--- src/rtl/periwinkle_pkg.sv ---
// Shared definitions for the Periwinkle transport-triggered core: move fields,
// SPR map, ALU op encoding, LFSR taps and control FSM states.
package periwinkle_pkg;

  localparam int INSTR_W  = 40;
  localparam int XFER_BIT = 39;
  localparam int SRC_LSB  = 6;
  localparam int OPND_W   = 6;

  typedef logic [4:0] spr_idx_t;

  localparam spr_idx_t SPR_PC       = 5'd0;
  localparam spr_idx_t SPR_STATUS   = 5'd1;
  localparam spr_idx_t SPR_HALT     = 5'd2;
  localparam spr_idx_t SPR_RNG      = 5'd3;
  localparam spr_idx_t SPR_ALU_BASE = 5'd4;
  localparam spr_idx_t SPR_SIZ      = 5'd8;
  localparam spr_idx_t SPR_SINZ     = 5'd9;
  localparam spr_idx_t SPR_REF      = 5'd10;
  localparam spr_idx_t SPR_DEF      = 5'd11;
  localparam spr_idx_t SPR_NULL     = 5'd12;
  localparam spr_idx_t SPR_DEFI     = 5'd13;

  typedef enum logic [1:0] {ALU_OP0, ALU_OP1, ALU_OP2, ALU_OP3} alu_op_e;

  localparam logic [31:0] LFSR_TAPS = 32'h800007D8;

  typedef enum logic [1:0] {ST_RUN, ST_STALL, ST_HALTED} state_e;

  typedef struct packed {
    logic              lit;
    logic [OPND_W-1:0] src;
    logic [OPND_W-1:0] dst;
  } move_t;

  function automatic logic is_spr(logic [OPND_W-1:0] opnd, spr_idx_t idx);
    return !opnd[5] && (opnd[4:0] == idx);
  endfunction

  // SPRs 4..7 all map onto the ALU; the low two bits carry the op
  function automatic logic is_alu(logic [OPND_W-1:0] opnd);
    return !opnd[5] && (opnd[4:2] == SPR_ALU_BASE[4:2]);
  endfunction

  function automatic alu_op_e alu_op(logic [OPND_W-1:0] opnd);
    return alu_op_e'(opnd[1:0]);
  endfunction

endpackage

--- src/rtl/periwinkle_rng.sv ---
// 32-bit Fibonacci LFSR with load, advance and a guard that never lets the
// register be seeded with zero.
module periwinkle_rng
  import periwinkle_pkg::*;
#(
  parameter logic [31:0] SEED = 32'h1
) (
  input  logic        i_clk,
  input  logic        i_rst_n,
  input  logic        i_load,
  input  logic [31:0] i_load_val,
  input  logic        i_adv,
  output logic [31:0] o_rng
);

  logic [31:0] rng_q;

  // a load wins over an advance in the same move
  always_ff @(posedge i_clk or negedge i_rst_n) begin
    if (!i_rst_n)    rng_q <= SEED;
    else if (i_load) rng_q <= (i_load_val == '0) ? SEED : i_load_val;
    else if (i_adv)  rng_q <= {^(rng_q & LFSR_TAPS), rng_q[31:1]};
  end

  assign o_rng = rng_q;

endmodule

--- src/rtl/periwinkle_core.sv ---
// Periwinkle core: one 40-bit move per cycle with a valid/ready ALU port,
// stall/halt control, DEF/DEFI dereference and an optional RNG SPR
// (enabled by defining PERIWINKLE_RNG_EN).
module periwinkle_core
  import periwinkle_pkg::*;
#(
  parameter int          DATA_W     = 32,
  parameter int          GPR_COUNT  = 32,
  parameter int          DMEM_DEPTH = 64,
  parameter int          PMEM_AW    = 8,
  parameter logic [31:0] RNG_SEED   = 32'h1
) (
  input  logic               i_clk,
  input  logic               i_rst_n,
  output logic [PMEM_AW-1:0] o_pmem_addr,
  input  logic [INSTR_W-1:0] i_instr,
  output logic [1:0]         o_alu_in_op,
  output logic               o_alu_in_valid,
  output logic [DATA_W-1:0]  o_alu_in_data,
  input  logic               i_alu_in_ready,
  output logic [1:0]         o_alu_out_op,
  output logic               o_alu_out_ready,
  input  logic               i_alu_out_valid,
  input  logic [DATA_W-1:0]  i_alu_out_data,
  input  logic [4:0]         i_alu_out_flags,
  output logic               o_halted
);

  localparam int RW = $clog2(DMEM_DEPTH);

  state_e             state_q, state_d;
  logic [PMEM_AW-1:0] pc_q, pc_d;
  logic [DATA_W-1:0]  status_q;
  logic [RW-1:0]      ref_q;
  logic [DATA_W-1:0]  gpr_q [32];
  logic [DATA_W-1:0]  dmem  [DMEM_DEPTH];

  move_t             mv;
  logic [DATA_W-1:0] src_val;
  logic              src_alu, dst_alu, running, done, halt_wr, defi_hit;
  logic              out_hs, in_hs;

  assign mv.lit = !i_instr[XFER_BIT];
  assign mv.src = i_instr[SRC_LSB +: OPND_W];
  assign mv.dst = i_instr[OPND_W-1:0];

  // a literal move has no source operand, so it can never touch ALU/RNG/DEFI
  assign src_alu  = !mv.lit && is_alu(mv.src);
  assign dst_alu  = is_alu(mv.dst);
  assign defi_hit = (!mv.lit && is_spr(mv.src, SPR_DEFI)) || is_spr(mv.dst, SPR_DEFI);

`ifdef PERIWINKLE_RNG_EN
  logic [31:0] rng_val;
  logic        unused_rng;

  periwinkle_rng #(.SEED(RNG_SEED)) u_rng (
    .i_clk      (i_clk),
    .i_rst_n    (i_rst_n),
    .i_load     (done && is_spr(mv.dst, SPR_RNG)),
    .i_load_val (32'(src_val)),
    .i_adv      (done && !mv.lit && is_spr(mv.src, SPR_RNG)),
    .o_rng      (rng_val)
  );
  assign unused_rng = ^rng_val;
`else
  logic unused_rng;
  assign unused_rng = ^RNG_SEED;
`endif

  logic unused_instr;
  assign unused_instr = ^i_instr[38:6];

  always_comb begin
    src_val = '0;
    if (mv.lit) begin
      src_val = i_instr[SRC_LSB +: DATA_W];
    end else if (mv.src[5]) begin
      if (int'(mv.src[4:0]) < GPR_COUNT) src_val = gpr_q[mv.src[4:0]];
    end else if (is_alu(mv.src)) begin
      src_val = i_alu_out_data;
    end else begin
      case (mv.src[4:0])
        SPR_PC:     src_val = DATA_W'(pc_q);
        SPR_STATUS: src_val = status_q;
        SPR_RNG: begin
`ifdef PERIWINKLE_RNG_EN
          src_val = rng_val[DATA_W-1:0];
`endif
        end
        SPR_REF:            src_val = DATA_W'(ref_q);
        SPR_DEF, SPR_DEFI:  src_val = dmem[ref_q];
        SPR_NULL:           src_val = '0;
        default:            src_val = '0;
      endcase
    end
  end

  // reset and halt both silence the handshake outputs
  assign running         = i_rst_n && (state_q != ST_HALTED);
  assign o_alu_out_ready = running && src_alu && (!dst_alu || i_alu_in_ready);
  assign o_alu_in_valid  = running && dst_alu && (!src_alu || i_alu_out_valid);
  assign out_hs          = o_alu_out_ready && i_alu_out_valid;
  assign in_hs           = o_alu_in_valid && i_alu_in_ready;
  assign done            = running && (!src_alu || out_hs) && (!dst_alu || in_hs);
  assign halt_wr         = is_spr(mv.dst, SPR_HALT) && (src_val != '0);

  assign o_alu_in_op   = alu_op(mv.dst);
  assign o_alu_out_op  = alu_op(mv.src);
  assign o_alu_in_data = src_val;
  assign o_pmem_addr   = pc_q;
  assign o_halted      = (state_q == ST_HALTED);

  always_comb begin
    state_d = state_q;
    case (state_q)
      ST_RUN, ST_STALL: begin
        if (done) state_d = halt_wr ? ST_HALTED : ST_RUN;
        else      state_d = ST_STALL;
      end
      ST_HALTED: state_d = ST_HALTED;
      default:   state_d = ST_RUN;
    endcase
  end

  always_comb begin
    pc_d = pc_q + PMEM_AW'(1);
    if (is_spr(mv.dst, SPR_PC))
      pc_d = PMEM_AW'(src_val);
    else if (is_spr(mv.dst, SPR_SIZ) && (src_val == '0))
      pc_d = pc_q + PMEM_AW'(2);
    else if (is_spr(mv.dst, SPR_SINZ) && (src_val != '0))
      pc_d = pc_q + PMEM_AW'(2);
  end

  always_ff @(posedge i_clk or negedge i_rst_n) begin
    if (!i_rst_n) begin
      state_q <= ST_RUN;
      pc_q    <= '0;
    end else begin
      state_q <= state_d;
      if (done) pc_q <= pc_d;
    end
  end

  always_ff @(posedge i_clk or negedge i_rst_n) begin
    if (!i_rst_n)    status_q <= '0;
    else if (out_hs) status_q <= DATA_W'(i_alu_out_flags);
  end

  // explicit REF write beats the DEFI post-increment
  always_ff @(posedge i_clk or negedge i_rst_n) begin
    if (!i_rst_n)                             ref_q <= '0;
    else if (done && is_spr(mv.dst, SPR_REF)) ref_q <= src_val[RW-1:0];
    else if (done && defi_hit)                ref_q <= ref_q + RW'(1);
  end

  // unimplemented GPRs stay at their reset value and fold away
  always_ff @(posedge i_clk or negedge i_rst_n) begin
    if (!i_rst_n) begin
      for (int g = 0; g < 32; g++) gpr_q[g] <= '0;
    end else if (done && mv.dst[5] && (int'(mv.dst[4:0]) < GPR_COUNT)) begin
      gpr_q[mv.dst[4:0]] <= src_val;
    end
  end

  always_ff @(posedge i_clk) begin
    if (done && (is_spr(mv.dst, SPR_DEF) || is_spr(mv.dst, SPR_DEFI)))
      dmem[ref_q] <= src_val;
  end

endmodule

--- config.mk ---
export PLATFORM = ihp-sg13g2
export DESIGN_NAME = periwinkle_core
export DESIGN_NICKNAME = d
export VERILOG_FILES = /design/src/rtl/periwinkle_pkg.sv /design/src/rtl/periwinkle_rng.sv /design/src/rtl/periwinkle_core.sv
export SDC_FILE = /design/constraint.sdc
export NUM_CORES = 2
export LEC_CHECK = 0
export ABC_AREA = 1
export ABC_CLOCK_PERIOD_IN_PS = 2750
export BUFFER_PORTS_ARGS = -buffer_cell sg13g2_buf_4
export CORE_MARGIN = 22
export CORE_UTILIZATION = 62
export CTS_CLUSTER_SIZE = 6
export DETAILED_ROUTE_END_ITERATION = 12
export GPL_TIMING_DRIVEN = 0
export PLACE_DENSITY = 0.82
export SKIP_LAST_GASP = 1
export SLEW_MARGIN = 10
export SYNTH_ARGS = -nofsm -noshare
export SYNTH_HDL_FRONTEND = slang
export SYNTH_SLANG_ARGS = --single-unit
--- constraint.sdc ---
create_clock -name i_clk -period 2.75 [get_ports i_clk]
set_input_delay 0.275 -clock i_clk [delete_from_list [all_inputs] [get_ports i_clk]]
set_output_delay 0.275 -clock i_clk [all_outputs]
set_load 0.02 [all_outputs]
; ---- Word level (Yosys, flattened, before mapping)
; Memories as Yosys holds them, arrays and structs flattened.
; Index checks and enable logic that the tools add are counted.
; W data, S select, Z words.
[classes]
add_sub_neg = 3
order_cmp = 3
eq_ne = 15
n_mux = 20
bitwise_logic = 2
n_reduce_logical = 47
[op_table]
columns = op, n
row1 = $bwmux W1024, 1
row2 = $mux W32, 6
row3 = $bmux W32 S5, 1
row4 = $demux W32 S5, 1
row5 = $pmux W32 S4, 1
row6 = $eq A5 B4 Y1 const B, 8
row7 = $logic_not A32 Y1, 1
row8 = $reduce_bool A32 Y1, 1
row9 = $logic_and A1 B1 Y1, 29
row10 = $mux W8, 3
row11 = $ge A6 B6 Y1 const B, 2
row12 = $mux W6, 2
row13 = $not A5 Y6, 2
row14 = $logic_not A5 Y1, 2
row15 = $add A8 B1 Y8 const B, 1
row16 = $add A8 B2 Y8 const B, 1
row17 = $add A6 B1 Y6 const B, 1
row18 = $eq A3 B1 Y1 const B, 2
row19 = $logic_or A1 B1 Y1, 6
row20 = $lt A6 B1 Y1 const B, 1
row21 = $eq A5 B1 Y1 const B, 1
row22 = $eq A5 B2 Y1 const B, 1
row23 = $logic_not A1 Y1, 4
row24 = $mux W2, 2
row25 = 8 further kinds, 10
[totals]
ff_bits = 1045
ram_bits = 2048
output_inout_bits = 47
word_cells = 127
mem_count = 1
[mem_list]
columns = name, depth, word_bits, rd, rd_ports_with_merged_regs, write_ports, line_no
row1 = dmem, 64, 32, 1, 0, 1, periwinkle_core.sv:36  ; logic [DATA_W-1:0] dmem [DMEM_DEPTH];

; ---- Longest topological paths before layout
[depth]
depth_word = 12
mapped_depth = 35

; ---- Worst setup path after synthesis
; Ideal clock, no wire load.
[synth_path]
path_type = flip-flop to flip-flop
startpoint = register ref_q[0]
endpoint = register pc_q[4] (netlist: o_pmem_addr[4])
arrival_time_ns = 2.260
setup_slack_ns = 0.368
stages_incl_launch_ff = 33
path_buffers = 9
cell_sequence = dfrbpq_1 buf_16 inv_8 buf_16 nor2_2 buf_16 buf_16 buf_16 buf_16 buf_16 a22oi_1 nand3_1 nand2_1 nand2_2 nor2_2 nand2_1 nand2_2 a21oi_2 nor2_2 nand2_1 nor2_2 nand3_1 nor2b_2 nand2_2 nand2_2 nand3_1 nand2_2 buf_8 nand3_1 buf_4 o21ai_1 nand2_1 a21oi_2
[synth_via]
elab_chain_len = 10
elab_cells_between_ends = 12
[synth_rtl]
columns = item, line_no
row1 = start: declaration, periwinkle_core.sv:34  ; logic [RW-1:0] ref_q;
row2 = start signal: assignment, periwinkle_core.sv:153  ; else if (done && is_spr(mv.dst, SPR_REF)) ref_q <= src_val[RW-1:0];
row3 = start signal: assignment, periwinkle_core.sv:154  ; else if (done && defi_hit) ref_q <= ref_q + RW'(1);
row4 = $mem_v2 Z64 W32 (*), n/a
row5 = $pmux W32 S4 (*), periwinkle_core.sv:82  ; case (mv.src[4:0])
row6 = $mux W32 (*), periwinkle_core.sv:79  ; end else if (is_alu(mv.src)) begin
row7 = $mux W32 (*), periwinkle_core.sv:77  ; end else if (mv.src[5]) begin
row8 = $mux W32 (*), periwinkle_core.sv:75  ; if (mv.lit) begin
row9 = net o_alu_in_data[20], periwinkle_core.sv:19  ; output logic [DATA_W-1:0] o_alu_in_data,
row10 = $reduce_bool A32 Y1, periwinkle_core.sv:131  ; else if (is_spr(mv.dst, SPR_SINZ) && (src_val != '0))
row11 = $logic_and A1 B1 Y1, periwinkle_core.sv:131
row12 = $mux W8, periwinkle_core.sv:131
row13 = $mux W8 (*), periwinkle_core.sv:129  ; else if (is_spr(mv.dst, SPR_SIZ) && (src_val == '0))
row14 = $mux W8 (*), periwinkle_core.sv:127  ; if (is_spr(mv.dst, SPR_PC))
row15 = end signal: assignment, periwinkle_core.sv:141  ; if (done) pc_q <= pc_d;
row16 = end: declaration, periwinkle_core.sv:32  ; logic [PMEM_AW-1:0] pc_q, pc_d;
; Mark *: on every way through the listed nets, which the timed path passes. The rest lies on a longest branch.
; A chain may end at the register's enable or synchronous reset.

; ---- Final worst setup path
[layout_path]
startpoint = input port i_instr[8]
endpoint = register pc_q[5] (netlist: o_pmem_addr[5])
[layout_via]
elab_chain_len = 11
elab_cells_between_ends = 35
[layout_rtl]
columns = item, line_no
row1 = start: declaration, periwinkle_core.sv:16  ; input logic [INSTR_W-1:0] i_instr,
row2 = $not A5 Y6 (not written as such) / $eq A5 B4 Y1 (equally long branches), "periwinkle_core.sv:78, periwinkle_core.sv:82"
row3 = $bmux W32 S5 / $reduce_or A2 Y1 (equally long branches), "periwinkle_core.sv:78, periwinkle_core.sv:82"
row4 = $mux W32 (not written as such) / $pmux W32 S4 (equally long branches), "periwinkle_core.sv:78, periwinkle_core.sv:82"
row5 = $mux W32 (on tied branches), "periwinkle_core.sv:78, periwinkle_core.sv:79"
row6 = $mux W32, periwinkle_core.sv:77
row7 = $mux W32, periwinkle_core.sv:75
row8 = $reduce_bool A32 Y1, periwinkle_core.sv:131
row9 = $logic_and A1 B1 Y1, periwinkle_core.sv:131
row10 = $mux W8, periwinkle_core.sv:131
row11 = $mux W8, periwinkle_core.sv:129
row12 = $mux W8, periwinkle_core.sv:127
; Several ways; a longest one is shown, not always the timed one. The select of a mux whose other input is x is not followed.

==> metrics.md <==
| Metric | Value |
|---|---|
| Worst path buffer plus inverter count | 13 |
| Status | finished with violations |
| Gpl congestion | roughly 0.66 |
| Total CTS buffers | 661 |
| Metal3 routed WL | between 400,000 and 500,000 microns |
| Max-fanout violation count | 11 |
| Clk sinks | ~3,100 |
| CP max FO | 8 |
| Leakage | ~8900 nW |
| Pre-CTS WS | -4.74 ns |
| Max cap viols | 0 |
| # DRC | 0 |
| Slowest CP cell | buf_1 |
| CTS tree | done |
| Top-count cell post-synth | dfrbpq_1 |
| CP Capture Type | flip-flop |
| Largest net degree at the start of global routing | 17 |
| Worst relative slew slack | 0.659 |
| FF+latch area | approximately 150,000 sq um |
| Vias per cell | roughly 8.3 |
| Final Hold Viols | 0 |
| IO Count | approximately 130 |
| Synthesis-to-layout area growth | 28.8% |
| Worst skew pair latency | around 0.53 ns |
| Routed Metal2 length | roughly 380,000 microns |
| Total core area | between 400,000 and 500,000 sq um |
| Setup CP Type | primary input to flip-flop |
| Input/output buffers | around 110 |
| Post-synth cell types | 34 |
| Largest cells by area after synthesis | dfrbpq_1 57%, a21oi_1 8.6%, nor2_1 7.2% |
| Synth area leader | dfrbpq_1 |
| Wire length on Metal4 | 290,000 microns |
| Gr ovfl total | 0 |
| Arr. time, crit path | ~4.6 ns |
| Wirelength, routed | roughly 1,300,000 microns |
| DP HPWL | 920,000 microns |
| Worst-path clk slew | 0.02 ns |
| Detail-routed net length per standard cell | between 60 and 70 microns |
| Crit-path leading delay family | buffers and inverters |
| Die Y | about 700 microns |
| H-tree lvl count | 7 |
| TNS Setup | -2487.39 ns |
| Final period utilization | 1.53 |
| Die X | 701 microns |
| Crit-path max cell delay | 0.43 ns |
| Initial Utilization | 0.623 |
| Ys flop type | dfrbpq_1 |
| Drt first-iter violations | ~28,000 |
| Worst hold path type | primary input to flip-flop |
| N_taps | 0 |
| Worst EP required | approximately 3.1 ns |
| Critical Path Source Type | primary input |
| Nets | approximately 20,000 |
| Failing checks | fanout limit, setup timing |
| Min cycle time layout | roughly 4.2 ns |
| RSZ-0062 raised after global routing | true |
| Sequential-to-total area share from yosys stat | 0.567 |
| Final Slew Violations | 0 |
| Setup ws final | -1.45 ns |
| Flops & latches, synth | between 3,000 and 4,000 |
| Reg2Reg Setup Slack | -1.25 ns |
| # fillers | 13,600 |
| PwrDens | around 450 nW/um^2 |
| Detail Route Antenna Nets | 0 |
| Via count of the first global-routing pass | about 140k |
| Area of the mapped netlist | between 200,000 and 300,000 sq um |
| Area occupied by multi-input gates | 95,300 sq um |
| Most frequent CP cell | buf_1 |
| Root Buffer | buf_16 |
| Share of post-route cells with drive strength above 1 | 0.153 |
| Mapped Cells | roughly 15,000 |
| Synth top area share | 0.567 |
| First-pass GRT wire length | 1,590,000 microns |
| CTS Buffer Depth | 4 |
| Initial antenna violation count | 21 |
| VDD IR max | about 0.011 V |
| Mean Syn Cell Area | between 15 and 20 sq um |
| Slew @ Worst Pin | approximately 0.86 ns |
| Most frequent cells after synthesis | 3,093 x dfrbpq_1, 2,641 x nor2_1, 2,535 x a21oi_1 |
| DIE AREA | 491,000 sq um |
| First-pass DRT Iterations | 9 |
| Max frequency | ~240 MHz |
| Skew final | approximately 0.028 ns |
| DR vias | roughly 160k |
| Final Setup Violations | slightly above 3,000 |
| Synth Warn # | 1 |
| Total GRT Usage | 0.313 |
| Row cnt | between 150 and 200 |
## flip-flops by register name, indices dropped and copies added, names as in the netlist
signal / flops
ref_q: 6
o_pmem_addr: 8
state_q: 2
dmem: 2048
gpr_q: 1024
status_q: 5
## layout make-up
cell class / count / share of cell area
Antenna cell: 43 / 0.000679
Buffer: 1469 / 0.0687
Clock buffer: 690 / 0.0908
Inverter: 333 / 0.00609
Multi-Input combinational cell: 10100 / 0.277
Sequential cell: 3093 / 0.440
Tie cell: 2048 / 0.0431
Timing Repair Buffer: 2032 / 0.0742
## final timing paths
check / start / endpoint / cells past startpoint
worst max-delay path: i_instr[8] / o_pmem_addr[5] / 30
worst min-delay path: i_alu_out_valid / status_q[3] / 4
worst max register to register: ref_q[0] / o_pmem_addr[5] / 32
worst min register to register: state_q[1] / state_q[0] / 1
max in group asynchronous: i_rst_n / gpr_q[499] / 6
min in group asynchronous: i_rst_n / gpr_q[355] / 2
## what timing repair did
item                        CTS  global route
cloned                        0             0
hold buffers                  7             0
resized for setup          1566           425
hold endpoints to repair      5             0
setup buffers               298           104
setup endpoints to repair  3121          3119
pin swaps                   201           133
## stage by stage
step / instance area [sq um] / utilization / total power [mW] / instances / hold slack [ns]
after floorplan: 282000 / - / 76.3 / 17000 / 0.242
after global placement: 284000 / 0.661 / 88.7 / 17200 / 0.259
after detailed placement: 295000 / 0.687 / 92.2 / 18700 / 0.267
after CTS: 340000 / 0.793 / 149 / 19700 / 0.00148
after global routing: 344000 / 0.802 / 153 / 19800 / 0.0188
final: 345000 / 0.802 / 155 / 19800 / 0.197
## worst min-delay path, cell delays in order
cell	delay, ns
buf_4	0.06
and2_1	0.07
buf_1	0.13
mux2_1	0.12
## cells in the final DEF, fill, tap and decap left out, types with 3 or more instances in the layout
master / n
a21o_1: 66
a21oi_1: 2480
a21oi_2: 88
a221oi_1: 12
a22oi_1: 810
and2_1: 7
antennanp: 43
buf_1: 1661
buf_16: 1021
buf_2: 541
buf_4: 614
buf_8: 347
dfrbpq_1: 3091
dlygate4sd3_1: 7
inv_1: 287
inv_16: 4
inv_2: 28
inv_4: 8
inv_8: 6
mux2_1: 880
nand2_1: 1429
nand2_2: 230
nand2b_1: 16
nand3_1: 497
nand3b_1: 3
nand4_1: 55
nor2_1: 2595
nor2_2: 86
nor2b_1: 412
nor2b_2: 20
nor3_1: 81
nor3_2: 19
nor4_1: 6
o21ai_1: 281
tiehi: 2048
xnor2_1: 5
## routing by layer
metal	up-vias	track usage	part of all wire
Metal5	-	0.0902	0.11
Metal4	6694	0.170	0.23
Metal3	22900	0.458	0.37
Metal2	73900	0.548	0.30
Metal1	60700	-	-
## cell families after synthesis
| group | synth area share |
|---|---|
| mux | 0.0597 |
| other cells | 0.0000271 |
| compound gates | 0.134 |
| flops | 0.567 |
| simple gates | 0.158 |
| xor+xnor | 0.000271 |
| buf+inv | 0.0816 |
## power breakdown
part           total (mW)  switching [mW]  internal [mW]
Clock                53.6            17.2           36.4
Sequential           66.3            1.37           64.9
Combinational        34.9            23.5           11.4
(Power assumes the default switching activity.)
